===== src/rtl/dict_codec_pkg.sv =====
// Types shared by the dictionary compressor and decompressor.
// Covers token match types, decompressor FSM states and default widths.
package dict_codec_pkg;

  localparam int DEF_INPUT_WORD = 32;
  localparam int DEF_DICT_ENTRY = 16;
  localparam int DEF_RLE_WIDTH  = 8;

  typedef enum logic [1:0] {
    MT_FULL = 2'b00,
    MT_3B   = 2'b01,
    MT_2B   = 2'b10,
    MT_LIT  = 2'b11
  } match_type_e;

  typedef enum logic [1:0] {
    ST_IDLE   = 2'b00,
    ST_EMIT   = 2'b01,
    ST_REPEAT = 2'b10
  } dec_state_e;

endpackage


===== src/rtl/dict_mtf_store.sv =====
// Move-to-front dictionary: one read port, full-match promotion and shift-insert.
module dict_mtf_store
  import dict_codec_pkg::*;
#(
  parameter int W    = DEF_INPUT_WORD,
  parameter int N    = DEF_DICT_ENTRY,
  parameter int LW   = $clog2(N)
) (
  input  logic          i_clk,
  input  logic          i_reset,
  input  logic [LW-1:0] rd_loc,
  output logic [W-1:0]  rd_word,
  input  logic          mtf,
  input  logic          insert,
  input  logic [W-1:0]  ins_word
);

  logic [W-1:0]  entries [N];
  logic [LW-1:0] loc_c;

  // Locations past the last entry alias onto the oldest one.
  always_comb begin
    loc_c = rd_loc;
    if (int'(rd_loc) > N - 1) loc_c = LW'(N - 1);
  end

  assign rd_word = entries[loc_c];

  always_ff @(posedge i_clk) begin
    if (!i_reset) begin
      for (int i = 0; i < N; i++) entries[i] <= '0;
    end else if (insert) begin
      entries[0] <= ins_word;
      for (int i = 1; i < N; i++) entries[i] <= entries[i-1];
    end else if (mtf) begin
      entries[0] <= entries[loc_c];
      for (int i = 1; i < N; i++)
        if (i <= int'(loc_c)) entries[i] <= entries[i-1];
    end
  end

endmodule


===== src/rtl/dict_decompressor.sv =====
// Token-to-word decompressor: rebuilds words from dictionary matches and
// literals, expands run-length repeats, and keeps the MTF dictionary in step.
//
// state     | meaning
// ST_IDLE   | no output pending
// ST_EMIT   | o_valid high, holding one word
// ST_REPEAT | emitting run-length copies of entry 0
module dict_decompressor
  import dict_codec_pkg::*;
#(
  parameter int INPUT_WORD = DEF_INPUT_WORD,
  parameter int DICT_ENTRY = DEF_DICT_ENTRY,
  parameter int RLE_WIDTH  = DEF_RLE_WIDTH,
  parameter int LOC_W      = $clog2(DICT_ENTRY)
) (
  input  logic                  i_clk,
  input  logic                  i_reset,
  input  logic                  i_valid,
  output logic                  o_ready,
  input  logic [1:0]            i_type,
  input  logic [LOC_W-1:0]      i_location,
  input  logic                  i_align,
  input  logic [INPUT_WORD-1:0] i_literal,
  input  logic                  i_rle,
  input  logic [RLE_WIDTH-1:0]  i_rle_count,
  output logic                  o_valid,
  input  logic                  i_ready,
  output logic [INPUT_WORD-1:0] o_word,
  output logic                  o_busy
);

  localparam int W = INPUT_WORD;

  dec_state_e           state;
  logic [RLE_WIDTH-1:0] rep_cnt;
  logic [RLE_WIDTH-1:0] rle_load;
  logic [LOC_W-1:0]     rd_loc;
  logic [W-1:0]         d_word;
  logic [W-1:0]         recon_word;
  logic                 accept;
  logic                 full_match;

  assign o_ready = (state == ST_IDLE) |
                   (((state == ST_EMIT) | ((state == ST_REPEAT) & (rep_cnt == '0))) & i_ready);
  assign o_busy     = (state == ST_REPEAT);
  assign accept     = i_valid & o_ready;
  assign full_match = (match_type_e'(i_type) == MT_FULL);
  assign rd_loc     = i_rle ? '0 : i_location;
  assign rle_load   = (i_rle_count == '0) ? '0 : i_rle_count - RLE_WIDTH'(1);

  always_comb begin
    recon_word = i_literal;
    case (match_type_e'(i_type))
      MT_FULL: recon_word = d_word;
      MT_3B:   recon_word = i_align ? {d_word[W-1:8], i_literal[7:0]}
                                    : {i_literal[W-1:W-8], d_word[W-9:0]};
      MT_2B:   recon_word = i_align ? {d_word[W-1:16], i_literal[15:0]}
                                    : {i_literal[W-1:W-16], d_word[W-17:0]};
      default: recon_word = i_literal;
    endcase
  end

  dict_mtf_store #(.W(W), .N(DICT_ENTRY), .LW(LOC_W)) u_store (
    .i_clk    (i_clk),
    .i_reset  (i_reset),
    .rd_loc   (rd_loc),
    .rd_word  (d_word),
    .mtf      (accept & ~i_rle & full_match),
    .insert   (accept & ~i_rle & ~full_match),
    .ins_word (recon_word)
  );

  always_ff @(posedge i_clk) begin
    if (!i_reset) begin
      state   <= ST_IDLE;
      o_valid <= 1'b0;
      o_word  <= '0;
      rep_cnt <= '0;
    end else if (accept) begin
      o_valid <= 1'b1;
      o_word  <= i_rle ? d_word : recon_word;
      if (i_rle && (rle_load != '0)) begin
        state   <= ST_REPEAT;
        rep_cnt <= rle_load;
      end else begin
        state   <= ST_EMIT;
        rep_cnt <= '0;
      end
    end else begin
      case (state)
        ST_EMIT: begin
          if (i_ready) begin
            state   <= ST_IDLE;
            o_valid <= 1'b0;
          end
        end
        ST_REPEAT: begin
          if (i_ready) begin
            if (rep_cnt != '0) begin
              rep_cnt <= rep_cnt - RLE_WIDTH'(1);
            end else begin
              state   <= ST_IDLE;
              o_valid <= 1'b0;
            end
          end
        end
        default: ;
      endcase
    end
  end

endmodule


===== config.mk =====
export PLATFORM = ihp-sg13g2
export DESIGN_NAME = dict_decompressor
export DESIGN_NICKNAME = d
export VERILOG_FILES = /design/src/rtl/dict_codec_pkg.sv /design/src/rtl/dict_mtf_store.sv /design/src/rtl/dict_decompressor.sv
export SDC_FILE = /design/constraint.sdc
export NUM_CORES = 1
export LEC_CHECK = 0
export BUFFER_PORTS_ARGS = -buffer_cell sg13g2_buf_2
export CORE_UTILIZATION = 61
export CTS_BUF_LIST = sg13g2_buf_4 sg13g2_buf_8
export CTS_CLUSTER_SIZE = 8
export DETAILED_ROUTE_END_ITERATION = 10
export PLACE_DENSITY = 0.77
export SLEW_MARGIN = 20
export SYNTH_ARGS = -nofsm -noshare
export SYNTH_HDL_FRONTEND = slang
export SYNTH_SLANG_ARGS = --single-unit

===== constraint.sdc =====
create_clock -name i_clk -period 4.4 [get_ports i_clk]
set_clock_uncertainty 0.1 [all_clocks]
set_input_delay 0.22 -clock i_clk [delete_from_list [all_inputs] [get_ports i_clk]]
set_output_delay 0.22 -clock i_clk [all_outputs]
set_load 0.005 [all_outputs]

* Word-level counts from Yosys, hierarchy flattened *
Memory sizes are Yosys's and may differ from the RTL's.
Cells that the tools add are included.

storage, ports and cells
  register bits = 43
  RAM bits = 512
  bits of input ports = 52
  logic and storage cells = 221
  memories kept = 1

memory list
  name             words  bits a word  rd ports  clocked after memory_dff  write ports  line                  RTL
  u_store.entries  16     32           16        0                         16           dict_mtf_store.sv:18  logic [W-1:0] entries [N];

cells by class
  add/subtract/negate cells = 2
  $lt $le $gt $ge = 15
  equality and inequality tests = 7
  mux-type cells = 137
  bitwise logic cells = 42
  reductions and logical operators = 13

operators with widths
  kind                   number
  $mux W32               35
  $pmux W32 S3           1
  $mux W1                87
  $mux W8                6
  $or A1 B1 Y1           34
  $le A4 B4 Y1 const A   8
  $le A3 B4 Y1 const A   4
  $logic_not A8 Y1       2
  $reduce_bool A8 Y1     2
  $sub A8 B1 Y8 const B  2
  $mux W2                5
  $le A2 B4 Y1 const A   2
  $and A1 B1 Y1          6
  $ne A3 B3 Y1 const B   2
  $reduce_bool A2 Y1     3
  $eq A2 B1 Y1 const B   2
  $eq A2 B2 Y1 const B   2
  $le A1 B4 Y1 const A   1
  $logic_not A2 Y1       2
  $mux W4                1
  $pmux W2 S2            1
  $reduce_and A4 Y1      1
  $ne A3 B2 Y1 const B   1
  $reduce_and A3 Y1      1
  4 further kinds        5

* Logic depth before layout (Yosys ltp) *
Gate-level depths: netlist of the first run.

  depth after elaboration = 13
  mapped depth = 12
  mapped depth without buffers = 6

* Modules after synthesis *
Synthesis of the first run repeated with hierarchy kept, for this count alone.

unflattened totals
  cell total of the unflattened synthesis = 3084
  area total of the unflattened synthesis = 53438.2 µm²

modules (own cells, without submodules)
  module             instances  cells an instance  area an instance (µm²)  sequential area each (µm²)
  dict_mtf_store     1          2740               48250.9                 25082.3
  dict_decompressor  1          344                5187.2                  2106.5

* Least setup slack after synthesis of the first run *
Ideal clock, no wire load.

  kind = input -> register
  from = in i_location[3]
  to = mem u_store.entries[0][7] in the netlist's numbering
  setup time = 0.128 ns
  data arrival time = 1.359 ns
  data required time = 4.172 ns
  path slack = 2.813 ns
  cell stages on the path = 7
  cell sequence = buf_2 > buf_2 > buf_1 > mux4_1 > and2_1 > nor4_1 > o21ai_1

RTL lines
  what                line                     RTL
  start: declaration  dict_decompressor.sv:21  input logic [LOC_W-1:0] i_location,
  end: declaration    dict_mtf_store.sv:18

==> results of run 1 <==
Yosys cell counts (2+ instances only):
library cell and number:
a22oi_1 128, mux4_1 22, and3_1 10, xor2_1 2, mux2_1 163, buf_1 123, a21o_1 17, a21oi_1 105
nand3_1 80, nand4_1 20, nand2b_1 72, buf_8 28, and2_1 101, and4_1 11, or3_1 2, a221oi_1 37
buf_2 93, or2_1 12, nor2b_1 33, nor2_1 81, o21ai_1 533, nor3_1 48, xnor2_1 2, buf_4 62
nor4_1 20, dfrbpq_1 555, inv_1 122, nand3b_1 15, nand2_1 735, or4_1 8, nor2_2 4
report_power, final:
part           internal [mW]  total, mW  switching [mW]
clock network           1.62       2.92            1.29
logic                  0.237      0.764           0.527
registers               6.90       6.93          0.0341
total                   8.76       10.6            1.85
cell families after synthesis:
kind of cell,synth area share
xor gates and xnor gates,0.00109
and+or+nand+nor,0.192
DFF,0.511
AOI/OAI and AO/OA,0.149
buffers and inverters,0.0746
muxes,0.0714
other,0.000136
metal layers:
metal   vias to the layer above  GRT usage  part of all wire
Metal1                    12600          -                 -
Metal2                    12100      0.370              0.50
Metal3                     1407      0.212              0.40
Metal4                       25     0.0171             0.094
Metal5                        -          0           0.00066
cells in the final DEF (no fill, tap or decap), drive strengths merged, types with 10 or more instances in the layout:
master and n:
a22oi 128, o21ai 533, nand3b 15, and2 101, nor2 85, and4 11
nand4 20, or2 12, nor2b 34, nand2 735, and3 10, nand3 80
a221oi 37, dfrbpq 555, a21o 17, tiehi 555, mux2 163, nand2b 72
inv 125, buf 522, nor3 49, dlygate4sd3 13, nor4 21, mux4 22
a21oi 106
area by class of cell:
class                   instances  area (µm²)
flip-flops and latches        555       27200
fillers                      4112       26100
multi-input cells            2265       22000
tie cells                     555        4030
repair buffers                438        3450
clock buffers                  97        2290
inverters                     123         671
clock inverters                 2        16.3
sequential cells by signal, summed over array words and instances, names as in the netlist:
signal	cells
state	2
o_word	32
u_store.entries	512
o_valid	1
rep_cnt	8
tightest hold or removal path, stage by stage:
cell and delay (ps):
buf_2 60, inv_1 40, a21oi_1 60, o21ai_1 50
a21oi_1 50
stage by stage:
stage | std cells | setup slack, ps
global placement | 3923 | 1820
CTS | 4035 | 1870
detailed placement | 3923 | 1730
finish | 4035 | 1790
global route | 4035 | 1660
floorplan | 3804 | 2810
final timing paths:
kind                                         startpoint  slack, ps                      end
worst min-delay path                      i_literal[21]         50               o_word[21]
worst min register to register  u_store.entries[12][15]        190  u_store.entries[12][15]
worst max register to register               rep_cnt[0]       1790   u_store.entries[7][28]
worst max-delay path                         rep_cnt[0]       1790   u_store.entries[7][28]
timing repair:
action / in CTS / in global routing
endpoints found under the setup margin: 0 / 0
endpoints found under the hold margin: 17 / 0
resized for setup: 0 / 0
hold buffers: 13 / 0
==> flow_metrics.tcl, run 1 <==
set metrics [dict create \
    die-height_um 330 \
    num_vias 26100 \
    ys.flop_type "dfrbpq_1" \
    metal2Wirelength_mm 62.3 \
    slowest_stage "a21oi_1" \
    finalMaxSlewViolations 0 \
    slew_headroom 0.600 \
    clk_pin_slew_ps 30 \
    ios 87 \
    grt_max_degree 17 \
    cp-start-kind "flip-flop" \
    grt_overflow 0 \
    io_buffers 86 \
    path_cells "nor4_2, and4_1, o21ai_1, buf_1, a21oi_1, buf_1, buf_1, buf_1, nand2_1, o21ai_1" \
    clock_path_buffers 3 \
    antenna_found_initial 0 \
    synth.avg_cell_area_um2 16.4 \
    powerDensity_nw_per_um2 178 \
    metal4_length_mm 11.6 \
    track_usage 0.145 \
    root_buffer "buf_8" \
    synth_cells 3250 \
    placed_cell_area_um2 57100 \
    post_cts.repair.setup_buffers 0 \
    max_freq_mhz 383 \
    dp_hpwl_mm 99.3 \
    wl_mm 124 \
    arrival_ps 2740 \
    cts_tree "built" \
    die_x_um 330 \
    viasPerCell 6.48 \
    end_kind "flip-flop" \
    yosys_warnings 1 \
    worst-path-stages 10 \
    fin_crit_sh 0.594 \
    wire_per_inst_um 30.8 \
    hp-class "in2reg" \
    rows 77 \
    nWellTaps 0 \
    synth_top_area_cell "dfrbpq_1" \
    cts_sinks 555 \
    grt_pass1_vias 24900 \
    synth-seq-area-share 0.511 \
    drtIter0Drc 1984 \
    fin_area_um2 59700 \
    fanout_violations 1 \
    setup_viol 0 \
    leakagePower_nw 1910 \
    cts_buffers 87 \
    num_antenna_cells 0 \
    ir_worst_vdd_mv 3.89 \
    ys_ff_latch 555 \
    yosysTopAreaCellShare 0.511 \
    status "finished, violations left" \
    htree_levels 4 \
    rsz0062_at_grt "false" \
    hold_slack_ps 54.7 \
    area.growth.synth_to_final_pct 12.2 \
    synth.top_cells.by_area "dfrbpq_1, nand2_1, o21ai_1" \
    cp.required_ps 4520 \
    drive_above_1_share 0.0481 \
    violations "max-fanout violations" \
    drv_cap 0 \
    tightest_slew_ps 1000 \
    synth.distinct_cells 37 \
    dieArea_um2 109000 \
    nets 4077 \
    grt_pass1_wl_mm 184 \
    reg2reg_depth 10 \
    final_hold_viol_count 0 \
    initial_core_util 0.620 \
    coreArea_um2 85800 \
    gp_congestion 0.533 \
    total_power_mw 10.6 \
    post-route-drc-count 0 \
    ant_nets 0 \
    utilization 0.695 \
    max_stage_delay_ps 330 \
    netlist_area_um2 53200 \
    crit_fanout 8 \
    drtPass1Iterations 5 \
    wl_metal3_mm 50.1 \
    min_period_ps 2610 \
    setup-tns-final_ps 0 \
    cp_num_buf_inv 4 \
    clk_latency_ps 370 \
    cp_top_family "buffers and inverters" \
    critPathKind "reg2reg" \
    min_path_cells 5 \
    cp_common_cell "buf_1" \
]
No activity file was read; power rests on OpenSTA's default activity.
==> run 2: changes to the inputs <==
- clock period: 4.4 -> 2.7 ns (I/O delays scaled with it)
==> run 2 against run 1 <==
Against the previous run:
- the flow still finishes with violations (max-fanout violations)
- sequential share of layout area fell by 0.72 points
- worst hold slack got worse by 1.0 ps
- setup slack got worse by 1500 ps
- sequential cell count did not move
- wire length rose by 2.0%
- critical path depth fell by 2
- core utilization rose by 1.1 points
- cell area rose by 1.6%
- clock power rose by 64%
- register-to-register slack got worse by 1500 ps
- sequential power rose by 63%
- critical path type unchanged
- largest cell class unchanged
- highest routed layer unchanged
==> flow_metrics.tcl, run 2 (same netlist as run 1, synthesis figures left out) <==
set metrics [dict create \
    status "finished, violations left" \
    violations "max-fanout violations" \
    wire_per_inst_um 30.9 \
    grt_pass1_wl_mm 187 \
    place_ws_ps 380 \
    area.growth.synth_to_final_pct 14.0 \
    hp-class "in2reg" \
    clock_path_buffers 3 \
    ios 87 \
    slew_headroom 0.667 \
    coreArea_um2 85800 \
    final_common_cell "nand2_1" \
    drive_above_1_share 0.0588 \
    num_vias 26600 \
    wl_mm 127 \
    rsz0062_at_grt "false" \
    pwr-share-clk 0.275 \
    leakagePower_nw 1880 \
    max_stage_delay_ps 390 \
    final_hold_viol_count 0 \
    r2r-start "rep_cnt[0]" \
    finalMaxSlewViolations 0 \
    slowest_stage "dlygate4sd3_1" \
    die_x_um 330 \
    reg2reg_depth 8 \
    crit_path_end "u_store.entries[0][22]" \
    fin_crit_sh 0.911 \
    nets 4140 \
    cp-start-kind "flip-flop" \
    min_period_ps 2460 \
    htree_levels 4 \
    multiInputGateArea_um2 22000 \
    fillers 3992 \
    dieArea_um2 109000 \
    grt_overflow 0 \
    postLayoutSetupSlackWorst_ps 241 \
    nWellTaps 0 \
    tightest_slew_ps 835 \
    worst-path-stages 8 \
    post-route-drc-count 0 \
    power_frac_seq 0.650 \
    num_antenna_cells 0 \
    dp_hpwl_mm 101 \
    cts_sinks 555 \
    placedCellCount 3956 \
    setup-tns-final_ps 0 \
    cts_buffers 87 \
    viasPerCell 6.48 \
    top_regs "u_store.entries: 512 flops, o_word: 32 flops, rep_cnt: 8 flops" \
    clk_latency_ps 380 \
    fanout_violations 1 \
    rows 77 \
    cp.required_ps 2860 \
    p_int_mw 14.3 \
    fin_cells 4098 \
    path_cells "nor4_2, and2_1, a21o_1, buf_1, buf_1, nand3_1, o21ai_1, dlygate4sd3_1" \
    max_freq_mhz 407 \
    top_register "u_store.entries" \
    netSwitchingFraction 0.177 \
    root_buffer "buf_8" \
    cp_common_cell "buf_1" \
    clk_pin_slew_ps 30 \
    hold_slack_ps 53.7 \
    crit_start "rep_cnt[0]" \
    ff2ff_setup_slack_ps 240 \
    largest_register_ffs 512 \
    end_kind "flip-flop" \
    grt_pass1_vias 25200 \
    crit_fanout 7 \
    register_area_um2 27200 \
    initial_core_util 0.620 \
    gp_congestion 0.555 \
    cp_top_family "buffers and inverters" \
    drtIter0Drc 2315 \
    arrival_ps 2620 \
    powerDensity_nw_per_um2 287 \
    drtPass1Iterations 6 \
    cp_num_buf_inv 3 \
    track_usage 0.149 \
    critPathKind "reg2reg" \
    die-height_um 330 \
    setup_viol 0 \
    comb_power_share 0.075 \
    p_sw_mw 3.07 \
    grt_max_degree 17 \
    ant_nets 0 \
    ir_worst_vdd_mv 17.0 \
    cts_tree "built" \
    final_cell_mix "nand2_1, dfrbpq_1, tiehi" \
    io_buffers 86 \
    reg2reg_to "u_store.entries[0][22]" \
    drv_cap 0 \
    antenna_found_initial 0 \
]
-- run 2: cell types whose count changed in the layout (fill, tap and decap cells not counted), sizes merged --
cell         previous run  this run
buf                   522       555
dlygate4sd3            13        43
-- run 2: cell type report --
| cell class | instances | share of cell area |
|---|---|---|
| Sequential cell | 555 | 0.449 |
| Multi-Input combinational cell | 2265 | 0.363 |
| Timing Repair Buffer | 501 | 0.0726 |
| Tie cell | 555 | 0.0665 |
| Clock buffer | 97 | 0.0377 |
| Inverter | 123 | 0.0111 |
| Clock inverter | 2 | 0.000269 |
-- run 2: per-stage QoR --
stage | util | area [µm²] | power [mW]
floorplan | - | 57200 | 12.3
CTS | 0.707 | 60600 | 17.3
finish | 0.707 | 60600 | 17.4
global placement | 0.671 | 57600 | 12.6
global route | 0.707 | 60600 | 17.8
detailed placement | 0.671 | 57600 | 12.6
-- run 2: power by group through the flow --
stage / registers, mW / clock network (mW) / logic [mW]
floorplan: 11.4 / 0 / 0.897
global placement: 11.4 / 0 / 1.19
detailed placement: 11.4 / 0 / 1.21
CTS: 11.3 / 4.78 / 1.26
global route: 11.3 / 5.08 / 1.41
finish: 11.3 / 4.78 / 1.31
-- run 2: how the worst min path moves through the flow --
stage                             from                 endpoint  slack, ps  cells after the start
2_1_floorplan           i_rle_count[7]               rep_cnt[7]        150                      2
3_3_place_gp   u_store.entries[12][15]  u_store.entries[12][15]        180                      2
3_5_place_dp    u_store.entries[12][8]   u_store.entries[12][8]        180                      2
4_1_cts                      i_type[1]   u_store.entries[0][17]          2                      4
5_1_grt                      i_type[1]   u_store.entries[0][17]         20                      4
6_report                     i_type[1]   u_store.entries[0][17]         50                      4
-- run 2: tightest hold or removal path, stage by stage --
cell	delay, ps
buf_2	100
a221oi_1	90
nand3_1	70
nand3_1	90
-- run 2: layer usage --
layer | routed length [µm] | GRT usage | vias up | part of all wire
Metal5 | 444 | 0.000601 | - | 0.0035
Metal4 | 13000 | 0.0203 | 39 | 0.10
Metal3 | 49500 | 0.210 | 1579 | 0.39
Metal2 | 63700 | 0.383 | 12300 | 0.50
Metal1 | - | - | 12700 | -
-- run 2: timing repair --
item / 4_1_cts / 5_1_grt
resized for setup: 0 / 1
endpoints found under the setup margin: 0 / 1
setup buffers: 0 / 0
hold buffers: 43 / 0
endpoints found under the hold margin: 65 / 0
==> run 3: changes to the inputs <==
- CORE_UTILIZATION: 61 -> 46
- PLACE_DENSITY: 0.77 -> 0.6
==> run 3 against run 2 <==
Against the previous run:
- cell area rose by 0.17%
- critical path type unchanged
- highest routed layer unchanged
- non-clock buffer count up 25
- setup slack better by 130 ps
- sequential power about the same
- register-to-register slack better by 130 ps
- first-iteration DRC count shrank 25%
- cell count rose by 0.61%
- combinational power about the same
- the run still ends with max-fanout violations unresolved
==> flow_metrics.tcl, run 3 (same netlist as run 1, synthesis figures left out) <==
set metrics [dict create \
    status "finished, violations left" \
    violations "max-fanout violations" \
    initial_core_util 0.466 \
    post_cts.repair.setup_buffers 0 \
    end_kind "flip-flop" \
    die-height_um 375 \
    fin_crit_sh 0.864 \
    slowest_stage "a21oi_1" \
    coreArea_um2 114000 \
    clk_pin_slew_ps 30 \
    grt_overflow 0 \
    leakagePower_nw 3580 \
    max_freq_mhz 429 \
    setup_viol 0 \
    final_hold_viol_count 0 \
    place_ws_ps 422 \
    cp-start-kind "flip-flop" \
    nets 4165 \
    hp-class "in2reg" \
    cts_sinks 555 \
    drive_above_1_share 0.0565 \
    min_period_ps 2330 \
    rsz0062_at_grt "false" \
    die_x_um 375 \
    dieArea_um2 141000 \
    htree_levels 4 \
    drtPass1Iterations 5 \
    num_vias 25700 \
    grt_pass1_wl_mm 196 \
    wl_mm 134 \
    dp_hpwl_mm 108 \
    crit_fanout 8 \
    max_stage_delay_ps 450 \
    ios 87 \
    grt_pass1_vias 25300 \
    wire_per_inst_um 32.5 \
    root_buffer "buf_8" \
    num_antenna_cells 0 \
    critPathKind "reg2reg" \
    top_register "u_store.entries" \
    finalMaxSlewViolations 0 \
    area.growth.synth_to_final_pct 14.2 \
    powerDensity_nw_per_um2 287 \
    final_cell_mix "nand2_1, dfrbpq_1, tiehi" \
    ir_worst_vdd_mv 16.9 \
    path_cells "nor4_2, and2_1, a21o_1, buf_1, a21oi_1, buf_1, a22oi_1, inv_1" \
    fanout_violations 1 \
    post-route-drc-count 0 \
    clk_latency_ps 390 \
    cts_tree "built" \
    cts_buffers 87 \
    drtIter0Drc 1735 \
    postLayoutSetupSlackWorst_ps 368 \
    gp_congestion 0.492 \
    setup-tns-final_ps 0 \
    track_usage 0.121 \
    cp.required_ps 2870 \
    cts.repair.resized 0 \
    antenna_found_initial 0 \
    viasPerCell 6.24 \
    arrival_ps 2500 \
    grt_max_degree 17 \
    slew_headroom 0.662 \
    top_regs "u_store.entries: 512 flops, o_word: 32 flops, rep_cnt: 8 flops" \
    clock_path_buffers 3 \
    tightest_slew_ps 848 \
    ant_nets 0 \
    largest_register_ffs 512 \
    drv_cap 0 \
    io_buffers 86 \
    rows 89 \
    nWellTaps 0 \
    cp_common_cell "buf_1" \
    final_common_cell "nand2_1" \
]
[run 3: where the power goes]
part           switching, mW  internal (mW)
sequential            0.0597           11.2
combinational          0.887          0.437
clock                   2.18           2.64
total                   3.12           14.3
[run 3: final timing paths]
kind	end	startpoint	depth (start not counted)	slack, ps
setup / recovery	u_store.entries[4][9]	rep_cnt[0]	8	370
setup reg to reg	u_store.entries[4][9]	rep_cnt[0]	8	370
hold reg to reg	u_store.entries[12][10]	u_store.entries[12][10]	2	190
hold / removal	u_store.entries[0][18]	i_literal[18]	4	80
[run 3: timing repair]
item,CTS,global route
hold buffers,38,1
hold endpoints to repair,62,1
endpoints found under the setup margin,0,0
[run 3: area by class of cell]
class	instances	area (µm²)
clock buffers	97	2290
clock inverters	2	16.3
fillers	6530	53500
inverters	123	671
multi-input cells	2265	22000
flip-flops and latches	555	27200
tie cells	555	4030
repair buffers	526	4510
[run 3: critical path, delay by kind of cell (launching register included)]
family / cells / cell delay, ps
AOI/OAI and AO/OA: 3 / 870
buffers and inverters: 3 / 610
DFF: 1 / 220
and+or+nand+nor: 2 / 410
[run 3: metal layers]
metal	global-route usage	vias up	routed length (µm)
Metal2	0.308	12100	69900
Metal1	-	12700	-
Metal4	0.00826	6	7960
Metal3	0.183	929	56100
Metal5	0	-	36
[run 3: metrics by stage]
step           std cells  power (mW)  utilization  hold WS, ps  area [µm²]
2_1_floorplan       3804        12.3            -          151       57200
3_3_place_gp        3985        12.6        0.506          174       57800
3_5_place_dp        3985        12.7        0.506          181       57800
4_1_cts             4122        17.4        0.532        0.273       60700
5_1_grt             4123        17.9        0.532         2.77       60700
6_report            4123        17.4        0.532         75.6       60700
